===== config.mk =====
export PLATFORM = asap7
export DESIGN_NAME = wb_regfile_scoreboard
export DESIGN_NICKNAME = d
export VERILOG_FILES = /design/src/rtl/cpu_pkg.sv /design/src/rtl/wb_pending_scoreboard.sv /design/src/rtl/wb_regfile_scoreboard.sv
export SDC_FILE = /design/constraint.sdc
export NUM_CORES = 1
export LEC_CHECK = 0
export BUFFER_PORTS_ARGS = -buffer_cell BUFx2_ASAP7_75t_R
export CAP_MARGIN = 20
export CORE_AREA = 0.5 0.5 26.5 39.7
export CORNER = BC
export CTS_CLUSTER_DIAMETER = 30
export DETAILED_ROUTE_END_ITERATION = 8
export DIE_AREA = 0 0 27 40.2
export GPL_TIMING_DRIVEN = 0
export PLACE_DENSITY_LB_ADDON = 0.1
export SYNTH_ARGS = -nofsm -noshare
export SYNTH_HDL_FRONTEND = slang
export SYNTH_SLANG_ARGS = --single-unit

===== constraint.sdc =====
# times in ps, capacitances in fF
create_clock -name clk -period 230 [get_ports clk]
set_clock_uncertainty 15 [all_clocks]
set_input_delay 11.5 -clock clk [delete_from_list [all_inputs] [get_ports clk]]
set_output_delay 11.5 -clock clk [all_outputs]
set_load 5 [all_outputs]

===== src/rtl/cpu_pkg.sv =====
// Shared widths, types and constants for the write-back register file and its scoreboard.
package cpu_pkg;
  localparam int DATA_W   = 32;
  localparam int NUM_REGS = 16;
  localparam int ADDR_W   = 4;
  localparam int CNT_W    = 2;

  typedef logic [ADDR_W-1:0] reg_addr_t;
  typedef logic [DATA_W-1:0] word_t;
  typedef logic [CNT_W-1:0]  cnt_t;

  localparam reg_addr_t ZERO_REG = {ADDR_W{1'b0}};
  localparam cnt_t      CNT_ZERO = {CNT_W{1'b0}};
  localparam cnt_t      CNT_ONE  = {{(CNT_W-1){1'b0}}, 1'b1};
  localparam cnt_t      CNT_MAX  = {CNT_W{1'b1}};
  localparam word_t     WORD_ZERO = {DATA_W{1'b0}};
endpackage


===== src/rtl/wb_pending_scoreboard.sv =====
// Per-register count of in-flight writers; R0 never accumulates a count.
module wb_pending_scoreboard import cpu_pkg::*; (
  input  logic              clk,
  input  logic              reset,
  input  logic              inc_en,
  input  logic [ADDR_W-1:0] inc_addr,
  input  logic              dec_en,
  input  logic [ADDR_W-1:0] dec_addr,
  input  logic [ADDR_W-1:0] query_a,
  input  logic [ADDR_W-1:0] query_b,
  input  logic [ADDR_W-1:0] query_i,
  output logic [CNT_W-1:0]  cnt_a,
  output logic [CNT_W-1:0]  cnt_b,
  output logic [CNT_W-1:0]  cnt_i,
  output logic              busy
);
  cnt_t cnt_r [NUM_REGS];
  logic inc_s [NUM_REGS];
  logic dec_s [NUM_REGS];
  logic busy_s;

  // Decode per-register increment/decrement events and the aggregate busy flag.
  always_comb begin
    busy_s = 1'b0;
    for (int r = 0; r < NUM_REGS; r++) begin
      inc_s[r] = inc_en && (inc_addr == reg_addr_t'(r)) && (r != 0);
      dec_s[r] = dec_en && (dec_addr == reg_addr_t'(r)) && (cnt_r[r] != CNT_ZERO);
      busy_s   = busy_s | (cnt_r[r] != CNT_ZERO);
    end
  end

  // Count state; a simultaneous issue and retire on the same register cancel out.
  always_ff @(posedge clk) begin
    if (reset) begin
      for (int r = 0; r < NUM_REGS; r++) begin
        cnt_r[r] <= CNT_ZERO;
      end
    end else begin
      for (int r = 1; r < NUM_REGS; r++) begin
        case ({inc_s[r], dec_s[r]})
          2'b10:   cnt_r[r] <= cnt_r[r] + CNT_ONE;
          2'b01:   cnt_r[r] <= cnt_r[r] - CNT_ONE;
          default: cnt_r[r] <= cnt_r[r];
        endcase
      end
    end
  end

  assign cnt_a = cnt_r[query_a];
  assign cnt_b = cnt_r[query_b];
  assign cnt_i = cnt_r[query_i];
  assign busy  = busy_s;
endmodule


===== src/rtl/wb_regfile_scoreboard.sv =====
// Architectural register file with write-back commit, two read ports and RAW-hazard stall.
// Optional macro WB_BYPASS_EN enables same-cycle write-through and hazard release.
module wb_regfile_scoreboard import cpu_pkg::*; (
  input  logic              clk,
  input  logic              reset,
  input  logic              wb_valid,
  input  logic              wb_we,
  input  logic [ADDR_W-1:0] wb_addr,
  input  logic [DATA_W-1:0] wb_data,
  input  logic [ADDR_W-1:0] rd_addr_a,
  input  logic [ADDR_W-1:0] rd_addr_b,
  input  logic              use_a,
  input  logic              use_b,
  output logic [DATA_W-1:0] rd_data_a,
  output logic [DATA_W-1:0] rd_data_b,
  input  logic              issue_en,
  input  logic [ADDR_W-1:0] issue_dest,
  output logic              stall,
  output logic              busy
);
  word_t regs_r [NUM_REGS];
  cnt_t  cnt_a_s, cnt_b_s, cnt_i_s;
  logic  wb_wr_s, issue_ok_s, ovf_s, haz_a_s, haz_b_s;
  logic  bypass_ok_a_s, bypass_ok_b_s;

  assign wb_wr_s    = wb_valid && wb_we && (wb_addr != ZERO_REG);
  assign issue_ok_s = issue_en && !stall;

  wb_pending_scoreboard u_sb (
    .clk      (clk),
    .reset    (reset),
    .inc_en   (issue_ok_s),
    .inc_addr (issue_dest),
    .dec_en   (wb_valid),
    .dec_addr (wb_addr),
    .query_a  (rd_addr_a),
    .query_b  (rd_addr_b),
    .query_i  (issue_dest),
    .cnt_a    (cnt_a_s),
    .cnt_b    (cnt_b_s),
    .cnt_i    (cnt_i_s),
    .busy     (busy)
  );

  // Register array commit; R0 is never written so it stays zero after reset.
  always_ff @(posedge clk) begin
    if (reset) begin
      for (int r = 0; r < NUM_REGS; r++) begin
        regs_r[r] <= WORD_ZERO;
      end
    end else if (wb_wr_s) begin
      regs_r[wb_addr] <= wb_data;
    end
  end

  // Read muxes, optional write-through, and the stall decision.
  always_comb begin
    rd_data_a = (rd_addr_a == ZERO_REG) ? WORD_ZERO : regs_r[rd_addr_a];
    rd_data_b = (rd_addr_b == ZERO_REG) ? WORD_ZERO : regs_r[rd_addr_b];
`ifdef WB_BYPASS_EN
    if (wb_wr_s && (wb_addr == rd_addr_a)) begin
      rd_data_a = wb_data;
    end else begin
      rd_data_a = rd_data_a;
    end
    if (wb_wr_s && (wb_addr == rd_addr_b)) begin
      rd_data_b = wb_data;
    end else begin
      rd_data_b = rd_data_b;
    end
    bypass_ok_a_s = wb_wr_s && (wb_addr == rd_addr_a) && (cnt_a_s == CNT_ONE);
    bypass_ok_b_s = wb_wr_s && (wb_addr == rd_addr_b) && (cnt_b_s == CNT_ONE);
`else
    bypass_ok_a_s = 1'b0;
    bypass_ok_b_s = 1'b0;
`endif
    haz_a_s = use_a && (rd_addr_a != ZERO_REG) && (cnt_a_s != CNT_ZERO) && !bypass_ok_a_s;
    haz_b_s = use_b && (rd_addr_b != ZERO_REG) && (cnt_b_s != CNT_ZERO) && !bypass_ok_b_s;
    // Overflow deliberately ignores a same-cycle retire of issue_dest.
    ovf_s   = issue_en && (issue_dest != ZERO_REG) && (cnt_i_s == CNT_MAX);
    stall   = haz_a_s || haz_b_s || ovf_s;
  end
endmodule


==> qor.txt, run 1 <==
Global-route wire length before repair: 25.47 mm
Leak: 366.4 nW
ANT nets after route: 0
Die height: 40.20 um
Num Clock Sinks: 510
Worst Hold Launch: use_b
Wire per inst: 4.218 um
Worst-skew pair later-pin latency: 84 ps
Via count: 41620
Time the worst path needs with I/O delays and setup: 321.3 ps
Synth top area share: 32.87%
Crit path kind: reg2out
Max-slew violations: 0
Mapped Area: 452.5 um2
Async set or reset register ratio after synthesis: 0%
Die area: 1085 um2
Hold crit path type: in2reg
Seq cells post-synth: 510
Maximum VDD drop: 8.926 mV
Worst path arrival time: 295 ps
I/O Pins: 121
Post-Syn Instances: 3691
Sequential share of the synthesized area: 32.87%
Num CTS Buffers: 27
Post-synth cell types: 39
RSZ-0062 raised after global routing: yes
Nets: 4272
Flop pwr share: 43.0%
Setup slack after layout: -91.34 ps
Avg Synthesized Cell Area: 0.1226 um2
DRT iter0 DRCs: 939
Switching share of power: 29.71%
Reg2Reg Depth: 14
Clk pwr share: 35.7%
Max-cap violation count: 0
Initial DRT Pass Iterations: 6
Number of global-route vias before repair: 34190
Worst-path fanout max: 4
Relative slew margins: 71.11%
Setup WS pre-CTS: -95.43 ps
Final hold violations: 0
Min Hold Slack: 3.806 ps
Endpoint class of the critical path: output port
Core Box Area: 1015 um2
Area grow syn2layout: 14.83%
PortBufs: 111
Commonest cells post-synth: DFFHQNx1, OA21x2, OAI21x1
Final Cycle Share: 139.7%
Syn_nets: 3746
Setup_tns: -4898 ps
Finished Cell Area: 519.6 um2
Status: complete, but fails checks
Utilization after layout: 51.20%
Most frequent cell after synthesis: DFFHQNx1
Post-DP Area: 471.4 um2
Root Driver: BUFx8
Largest net degree at the start of global routing: 26
Starting density of the core: 44.59%
Routability cong.: 0.6933
Ys flop type: DFFHQNx1
Antenna fix cells: 0
Switching power: 2.377 mW
WHS Path Cells: 8
Combinational power share: 21.3%
Slew of the pin with the lowest slew margin: 92.46 ps
Fmax: 3112 MHz
Routed wire length: 19.40 mm
PwrDens: 15400 nW/um2
Grt total ovfl: 0
Number of H-tree levels: 1
Die X: 27 um
Fillers: 5583
Number of remaining DRC errors: 0
Final setup fails: 97
CP required: 204 ps
CTS tree: done
# rows: 145
Vias/cell: 9.047
Synth top area cells: DFFHQNx1, OAI21x1, OA21x2
All-Layer GR Usage: 20.62%
Worst-path clk slew: 21 ps
Yosys top cell by area: DFFHQNx1
Layout cell share with drive strength beyond 1: 48.93%
Bufs on Longest Clock Path: 3
Worst r2r src: u_sb.cnt_r[10][0]$_SDFFCE_PP0P_
Failing checks: setup timing
Internal power: 5.622 mW
Startpoint Class: flip-flop
Crit path from: u_sb.cnt_r[10][0]$_SDFFCE_PP0P_
Synth warn: 1
Post-DP HPWL: 14.84 mm
==> final timing paths <==
path | to | slack, ps
hold / removal | u_sb.cnt_r[6][0]$_SDFFCE_PN0P_ | 4
setup reg to reg | u_sb.cnt_r[11][0]$_SDFFCE_PP0P_ | -83
setup / recovery | stall | -91
hold reg to reg | regs_r[1][9]$_SDFFCE_PN0P_ | 32
==> cells in the final DEF (no fill, tap or decap), types with 61 or more instances in the layout <==
cell type and instances:
OA21x2 505, OR3x1 148, AO32x1 61, INVx1 312
NAND2x1 266, OA211x2 336, AO21x1 247, DFFHQNx1 497
BUFx2 612, AND2x2 137, OAI21x1 453, AND3x1 62
BUFx3 216
==> cell type report <==
type,instances,area [um2],share of cell area (%)
multi-input cells,2463,259.7,49.98
flip-flops and latches,510,148.9,28.66
repair buffers,496,40.62,7.818
plain buffers,403,32.78,6.308
inverters,316,13.89,2.674
clock buffers,41,11.84,2.279
well taps,363,10.59,2.037
clock inverters,8,1.283,0.2469
==> what timing repair did <==
item | in CTS | in global routing
cloned | 2 | 0
setup endpoints to repair | 96 | 96
hold buffers | 261 | 0
hold endpoints to repair | 510 | 0
setup buffers | 91 | 32
pin swaps | 67 | 23
gates resized for setup | 172 | 41
==> through the flow <==
stage          power (mW)  std cells
3_3_place_gp        5.035       4165
3_5_place_dp        5.035       4165
4_1_cts             7.918       4568
2_1_floorplan       4.623       3691
5_1_grt             8.059       4600
6_report            7.999       4600
==> metal layers <==
layer  GRT usage (%)  vias up  wire [um]
M2             39.85    23580       5895
M6                 0        0          2
M1                 -    14140          -
M4             4.956      557       2097
M3             47.31     3336      10340
M5             7.222        4       1067
M7                 0        -          0
==> worst max-delay path: stages, from the launching register on <==
cell      delay, ps
DFFHQNx1         37
BUFx3            17
NAND3x1          10
OA211x2          27
AO221x1          22
OA211x2          22
AO21x1           18
AOI211x1         13
BUFx6f           16
BUFx12f          12
INVx3             4
BUFx6f           12
==> registers in the layout (all words and copies together) (netlist names) <==
register,count
regs_r,480
u_sb.cnt_r,30
==> logic make-up (layout without fill, tap and decap cells) <==
kind of cell | Yosys count | after routing | share of synthesized area, %
AOI/OAI and AO/OA | 1755 | 1755 | 43.10
xor gates and xnor gates | 9 | 9 | 0.3190
buffers and inverters | 719 | 1264 | 9.908
DFF | 510 | 510 | 32.87
and+or+nand+nor | 698 | 699 | 13.81
==> power groups by stage <==
stage	clock [mW]	sequential [mW]	combinational, mW
6_report	2.85	3.44	1.70
3_3_place_gp	0	3.57	1.47
4_1_cts	2.82	3.45	1.65
3_5_place_dp	0	3.57	1.47
5_1_grt	2.90	3.44	1.71
2_1_floorplan	0	3.56	1.06
Power figures use the tool's default switching activity.
==> run 2, diff against run 1 <==
--- a/config.mk
+++ b/config.mk
@@ -7,11 +7,11 @@
 export LEC_CHECK = 0
 export BUFFER_PORTS_ARGS = -buffer_cell BUFx2_ASAP7_75t_R
 export CAP_MARGIN = 20
-export CORE_AREA = 0.5 0.5 26.5 39.7
+export CORE_AREA = 0.5 0.5 24.1 36
 export CORNER = BC
 export CTS_CLUSTER_DIAMETER = 30
 export DETAILED_ROUTE_END_ITERATION = 8
-export DIE_AREA = 0 0 27 40.2
+export DIE_AREA = 0 0 24.6 36.5
 export GPL_TIMING_DRIVEN = 0
 export PLACE_DENSITY_LB_ADDON = 0.1
 export SYNTH_ARGS = -nofsm -noshare
==> run 2 against run 1 <==
Net effect:
- the run still ends with setup timing unresolved
- cell area down 0.71%
- register-to-register slack worse by 13 ps
- worst setup slack worse by 3.9 ps
- critical path depth up 4
- largest power group unchanged
- first-iteration DRC count up 17%
- highest routed layer is now M7
- worst hold slack worse by 2.0 ps
- fmax down 1.2%
- utilization up 11 points
- critical endpoint is now u_sb.cnt_r[12][1]$_SDFFCE_PP0P_
- global-route usage up 2.9 points
==> qor.txt, run 2 (synthesis results as in run 1) <==
Status: complete, but fails checks
Failing checks: setup timing
Worst path arrival time: 383 ps
CP Buf/Inv Count: 7
Largest reg by FF count: regs_r
Crit path kind: reg2reg
Fillers: 4671
CTS tree: done
Root Driver: BUFx8
Die height: 36.50 um
Maximum VDD drop: 7.341 mV
Area grow syn2layout: 14.01%
Post-DP HPWL: 13.93 mm
Relative slew margins: 73.48%
Num Clock Sinks: 510
Global-route wire length before repair: 24.37 mm
Worst-path clk slew: 22 ps
Final Cycle Share: 141.4%
Most frequent cells in the layout: BUFx2, OA21x2, DFFHQNx1
Grt total ovfl: 0
Bufs on Longest Clock Path: 3
Largest registers: regs_r x480, u_sb.cnt_r x30
Utilization after layout: 61.95%
ANT nets after route: 0
RSZ-0062 raised after global routing: yes
Number of remaining DRC errors: 0
Wire per inst: 4.102 um
PwrDens: 15150 nW/um2
Layout cell share with drive strength beyond 1: 48.84%
DRT iter0 DRCs: 1094
Worst-skew pair later-pin latency: 80 ps
Largest net degree at the start of global routing: 27
Startpoint Class: flip-flop
Reg2Reg Setup Slack: -95 ps
Final std cells w/o fill: 4492
Slew of the pin with the lowest slew margin: 84.85 ps
I/O Pins: 121
# rows: 131
Via count: 41850
Max-slew violations: 0
Final setup fails: 107
Starting density of the core: 54.34%
Hold crit path type: in2reg
Min Hold Slack: 1.772 ps
Worst-path cell chain: NAND2x1, OA211x2, OR3x1, AND5x1, OA33x2, AOI211x1, BUFx6f, BUFx3, BUFx4f, BUFx6f, BUFx12f, BUFx6f, BUFx12f, AO21x1, OA211x2
Initial DRT Pass Iterations: 6
Combinational power share: 21.9%
Flop pwr share: 44.1%
Internal power: 5.488 mW
Number of global-route vias before repair: 34670
Nets: 4265
Fmax: 3074 MHz
Time the worst path needs with I/O delays and setup: 325.3 ps
Switching share of power: 29.76%
Die area: 897.9 um2
Switching power: 2.326 mW
Die X: 24.60 um
CP dominant cell by count: BUFx6f
Inst Count DP: 4064
Endpoint class of the critical path: flip-flop
Core Box Area: 832.8 um2
PortBufs: 111
Vias/cell: 9.316
Setup slack after layout: -95.27 ps
Leak: 365.6 nW
Worst-path fanout max: 7
All-Layer GR Usage: 23.51%
Routed wire length: 18.43 mm
Antenna fix cells: 0
Routability cong.: 0.6920
CP delay by family, top: buffers and inverters
CP max stage cell: DFFHQNx2
CP required: 288 ps
Max FFs per register: 480
Num CTS Buffers: 26
Clk pwr share: 34.0%
Critical Path Max Stage Delay: 54 ps
Max-cap violation count: 0
Final hold violations: 0
Commonest non-fill, non-tap cell in the layout: BUFx2
Number of H-tree levels: 1
[run 2: layout make-up]
| cell class | count | area [um2] | area share [%] |
|---|---|---|---|
| Buffer | 403 | 33.13 | 6.421 |
| Clock buffer | 40 | 10.88 | 2.108 |
| Clock inverter | 8 | 0.8894 | 0.1724 |
| Inverter | 316 | 13.89 | 2.693 |
| Multi-Input combinational cell | 2462 | 259.8 | 50.36 |
| Sequential cell | 510 | 148.9 | 28.86 |
| Tap cell | 262 | 7.640 | 1.481 |
| Timing Repair Buffer | 491 | 40.77 | 7.902 |
[run 2: final timing paths]
check                            startpoint                               to  cells past startpoint
min reg2reg      regs_r[1][7]$_SDFFCE_PN0P_       regs_r[1][7]$_SDFFCE_PN0P_                      2
max reg2reg  u_sb.cnt_r[7][1]$_SDFFCE_PN0P_  u_sb.cnt_r[12][1]$_SDFFCE_PP0P_                     15
min                           issue_dest[1]   u_sb.cnt_r[7][1]$_SDFFCE_PN0P_                      6
max          u_sb.cnt_r[7][1]$_SDFFCE_PN0P_  u_sb.cnt_r[12][1]$_SDFFCE_PP0P_                     15
[run 2: per-stage QoR]
stage	cell area [um2]	total power [mW]	setup TNS, ps	setup slack [ps]
2_1_floorplan	452.8	4.623	-552.9	-25.04
3_3_place_gp	468.5	5.012	-14006	-98.06
3_5_place_dp	468.5	5.015	-14049	-99.23
4_1_cts	510.6	7.703	-4501	-90.71
5_1_grt	515.9	7.860	-5579	-97.03
6_report	515.9	7.814	-5348	-95.27
[run 2: layer usage]
metal | vias up | part of all wire, % | track usage (%) | routed length (um)
M3 | 3967 | 52 | 52.87 | 9529
M4 | 787 | 13 | 6.623 | 2364
M7 | - | 0.28 | 0.4229 | 51
M5 | 25 | 7.7 | 11.17 | 1415
M6 | 14 | 0.10 | 0.007044 | 19
M2 | 22930 | 27 | 42.99 | 5045
M1 | 14120 | - | - | -
[run 2: worst min-delay path, delay by kind of cell]
kind / cells / cell delay, ps
compound gates: 2 / 37
buf+inv: 3 / 42
simple gates: 1 / 14
[run 2: power groups by stage]
stage	clock network, mW	registers (mW)	logic [mW]
final	2.66	3.44	1.71
after global routing	2.70	3.44	1.71
after CTS	2.62	3.45	1.63
after detailed placement	0	3.57	1.45
after global placement	0	3.57	1.45
after floorplan	0	3.56	1.06
[run 2: what timing repair did]
action,in CTS,in global routing
setup endpoints to repair,96,101
hold buffers,255,0
pin swaps,58,29
endpoints found under the hold margin,510,0
setup buffers,81,41
gates resized for setup,184,46
gates cloned,3,1
==> run 3, diff against run 2 <==
==> constraint.sdc (replaced) <==
# times in ps, capacitances in fF
create_clock -name clk -period 230 [get_ports clk]
set_clock_uncertainty 15 [all_clocks]
set_input_delay 46 -clock clk [delete_from_list [all_inputs] [get_ports clk]]
set_output_delay 46 -clock clk [all_outputs]
set_load 5 [all_outputs]
==> run 3 against run 2 <==
Net effect:
- the run still ends with setup timing unresolved
- total power grew 0.18%
- register-to-register slack lost 3 ps
- worst setup slack lost 36 ps
- first-iteration DRC count shrank 0.46%
- via count shrank 1.6%
- clock power shrank 3%
- worst hold slack gained 4.4 ps
- non-clock buffer count shrank 113
- wire length grew 0.48%
- cell count shrank 2.5%
- sequential share of layout area shrank 0.52 points
- critical path depth shrank 5
- critical path type is now reg2out
- largest cell class unchanged
==> qor.txt, run 3 (synthesis results as in run 1) <==
Switching power: 2.302 mW
Nets: 4152
Status: complete, but fails checks
Failing checks: setup timing
Num CTS Buffers: 26
I/O Pins: 121
Number of remaining DRC errors: 0
Die height: 36.50 um
Num Clock Sinks: 510
Grt total ovfl: 0
PortBufs: 111
Wire per inst: 4.229 um
DRT iter0 DRCs: 1089
Largest registers: regs_r x480, u_sb.cnt_r x30
Final Cycle Share: 157.0%
Detailed-routed wire length on M4: 2.467 mm
Routed wire length: 18.51 mm
Final setup fails: 96
Endpoint class of the critical path: output port
Multi-input gate area: 261.1 um2
Utilization after layout: 63.08%
Hold crit path type: in2reg
Core Box Area: 832.8 um2
Die X: 24.60 um
Most frequent cells in the layout: OA21x2, DFFHQNx1, OAI21x1
Max-cap violation count: 0
CP required: 169 ps
Die area: 897.9 um2
Final hold violations: 0
All-Layer GR Usage: 23.47%
Fillers: 4673
Routed wl M3: 9.424 mm
Initial DRT Pass Iterations: 5
Setup slack after layout: -131.2 ps
Worst r2r src: u_sb.cnt_r[7][1]$_SDFFCE_PN0P_
Leak: 384.1 nW
Post-DP HPWL: 13.99 mm
Number of H-tree levels: 1
Combinational power share: 23.0%
Post-DP Area: 480.7 um2
Antenna fix cells: 0
Flop pwr share: 44.0%
Fmax: 2769 MHz
Switching share of power: 29.41%
Register area: 148.8 um2
Max-slew violations: 0
Max FFs per register: 480
Commonest non-fill, non-tap cell in the layout: OA21x2
Global-route wire length before repair: 24.23 mm
Internal power: 5.526 mW
Clk pwr share: 33.0%
Vias/cell: 9.406
Largest reg by FF count: regs_r
RSZ-0062 raised after global routing: yes
Starting density of the core: 54.34%
Time the worst path needs with I/O delays and setup: 361.2 ps
Number of global-route vias before repair: 33790
Layout cell share with drive strength beyond 1: 48.47%
Slew of the pin with the lowest slew margin: 70.10 ps
Worst-skew pair later-pin latency: 81 ps
Root Driver: BUFx8
Relative slew margins: 78.10%
Worst path arrival time: 300 ps
Maximum VDD drop: 7.187 mV
Worst Hold Launch: wb_data[31]
Area grow syn2layout: 16.09%
Via count: 41180
Startpoint Class: flip-flop
PwrDens: 14900 nW/um2
Worst-path clk slew: 17 ps
Top routing layer in use: M7
Finished Cell Area: 525.3 um2
CTS tree: done
Wl on M2: 5.004 mm
Worst-path fanout max: 4
Bufs on Longest Clock Path: 3
# rows: 131
ANT nets after route: 0
Largest net degree at the start of global routing: 26
Crit path kind: reg2out
Crit path from: u_sb.cnt_r[8][0]$_SDFFCE_PN0P_
Routability cong.: 0.7114
run 3: changes by cell type in the layout (fill, tap and decap cells not counted), moves of 7 or more:
cell / previous run / this run
BUFx4f: 23 / 41
AO32x1: 61 / 32
BUFx2: 602 / 374
BUFx3: 211 / 173
AND2x2: 137 / 130
BUFx12f: 9 / 61
AO32x2: 0 / 29
BUFx6f: 33 / 122
AND2x4: 1 / 8
run 3: power by group through the flow:
| stage | Combinational (mW) | Clock (mW) | Sequential, mW |
|---|---|---|---|
| floorplan | 1.14 | 0 | 3.56 |
| global placement | 1.52 | 0 | 3.57 |
| detailed placement | 1.52 | 0 | 3.57 |
| CTS | 1.69 | 2.55 | 3.45 |
| global route | 1.81 | 2.63 | 3.44 |
| finish | 1.80 | 2.58 | 3.44 |
run 3: path summary, 6_finish.rpt:
kind / to / slack (ps) / cells after the start
min: regs_r[2][31]$_SDFFCE_PN0P_ / 6 / 4
min reg2reg: regs_r[2][3]$_SDFFCE_PN0P_ / 32 / 2
max reg2reg: u_sb.cnt_r[10][0]$_SDFFCE_PP0P_ / -98 / 13
max: stall / -131 / 10
run 3: critical path, cell delays in order, from the launching register on:
cell      delay, ps
DFFHQNx1         47
NAND2x1          18
OA211x2          27
AO221x1          22
OA211x2          22
AO21x1           17
AOI211x1         13
BUFx6f           16
BUFx12f          13
INVx6             4
BUFx6f           12
run 3: metrics by stage:
stage	worst slack, ps	std cells	total power, mW	setup TNS [ps]	hold WS, ps
floorplan	-41.24	3691	4.702	-2350	30.46
global placement	-127.4	4064	5.087	-21831	31.21
detailed placement	-125.4	4064	5.090	-21559	31.46
CTS	-135.2	4329	7.689	-6759	0.2579
global route	-138.8	4378	7.883	-8105	2.380
finish	-131.2	4378	7.828	-7694	6.218
run 3: metal layers:
layer	up-vias	global-route usage, %
M1	13890	-
M2	22460	43.69
M3	4030	51.46
M4	753	7.213
M5	30	11.51
M6	12	0.07749
M7	-	0.3371
run 3: layout make-up:
type	count	area share, %
buffer	398	8.521
clock buffer	44	2.065
clock inverter	3	0.09437
inverter	316	2.684
multi-input combinational	2462	49.71
sequential	510	28.34
tap	262	1.454
timing repair buffer	383	7.133
run 3: repair_timing:
item / 4_1_cts / 5_1_grt
setup endpoints to repair: 96 / 96
cloned: 7 / 8
hold buffers: 124 / 2
setup buffers: 88 / 44
gates resized for setup: 253 / 91
hold endpoints to repair: 345 / 4
pin swaps: 58 / 40
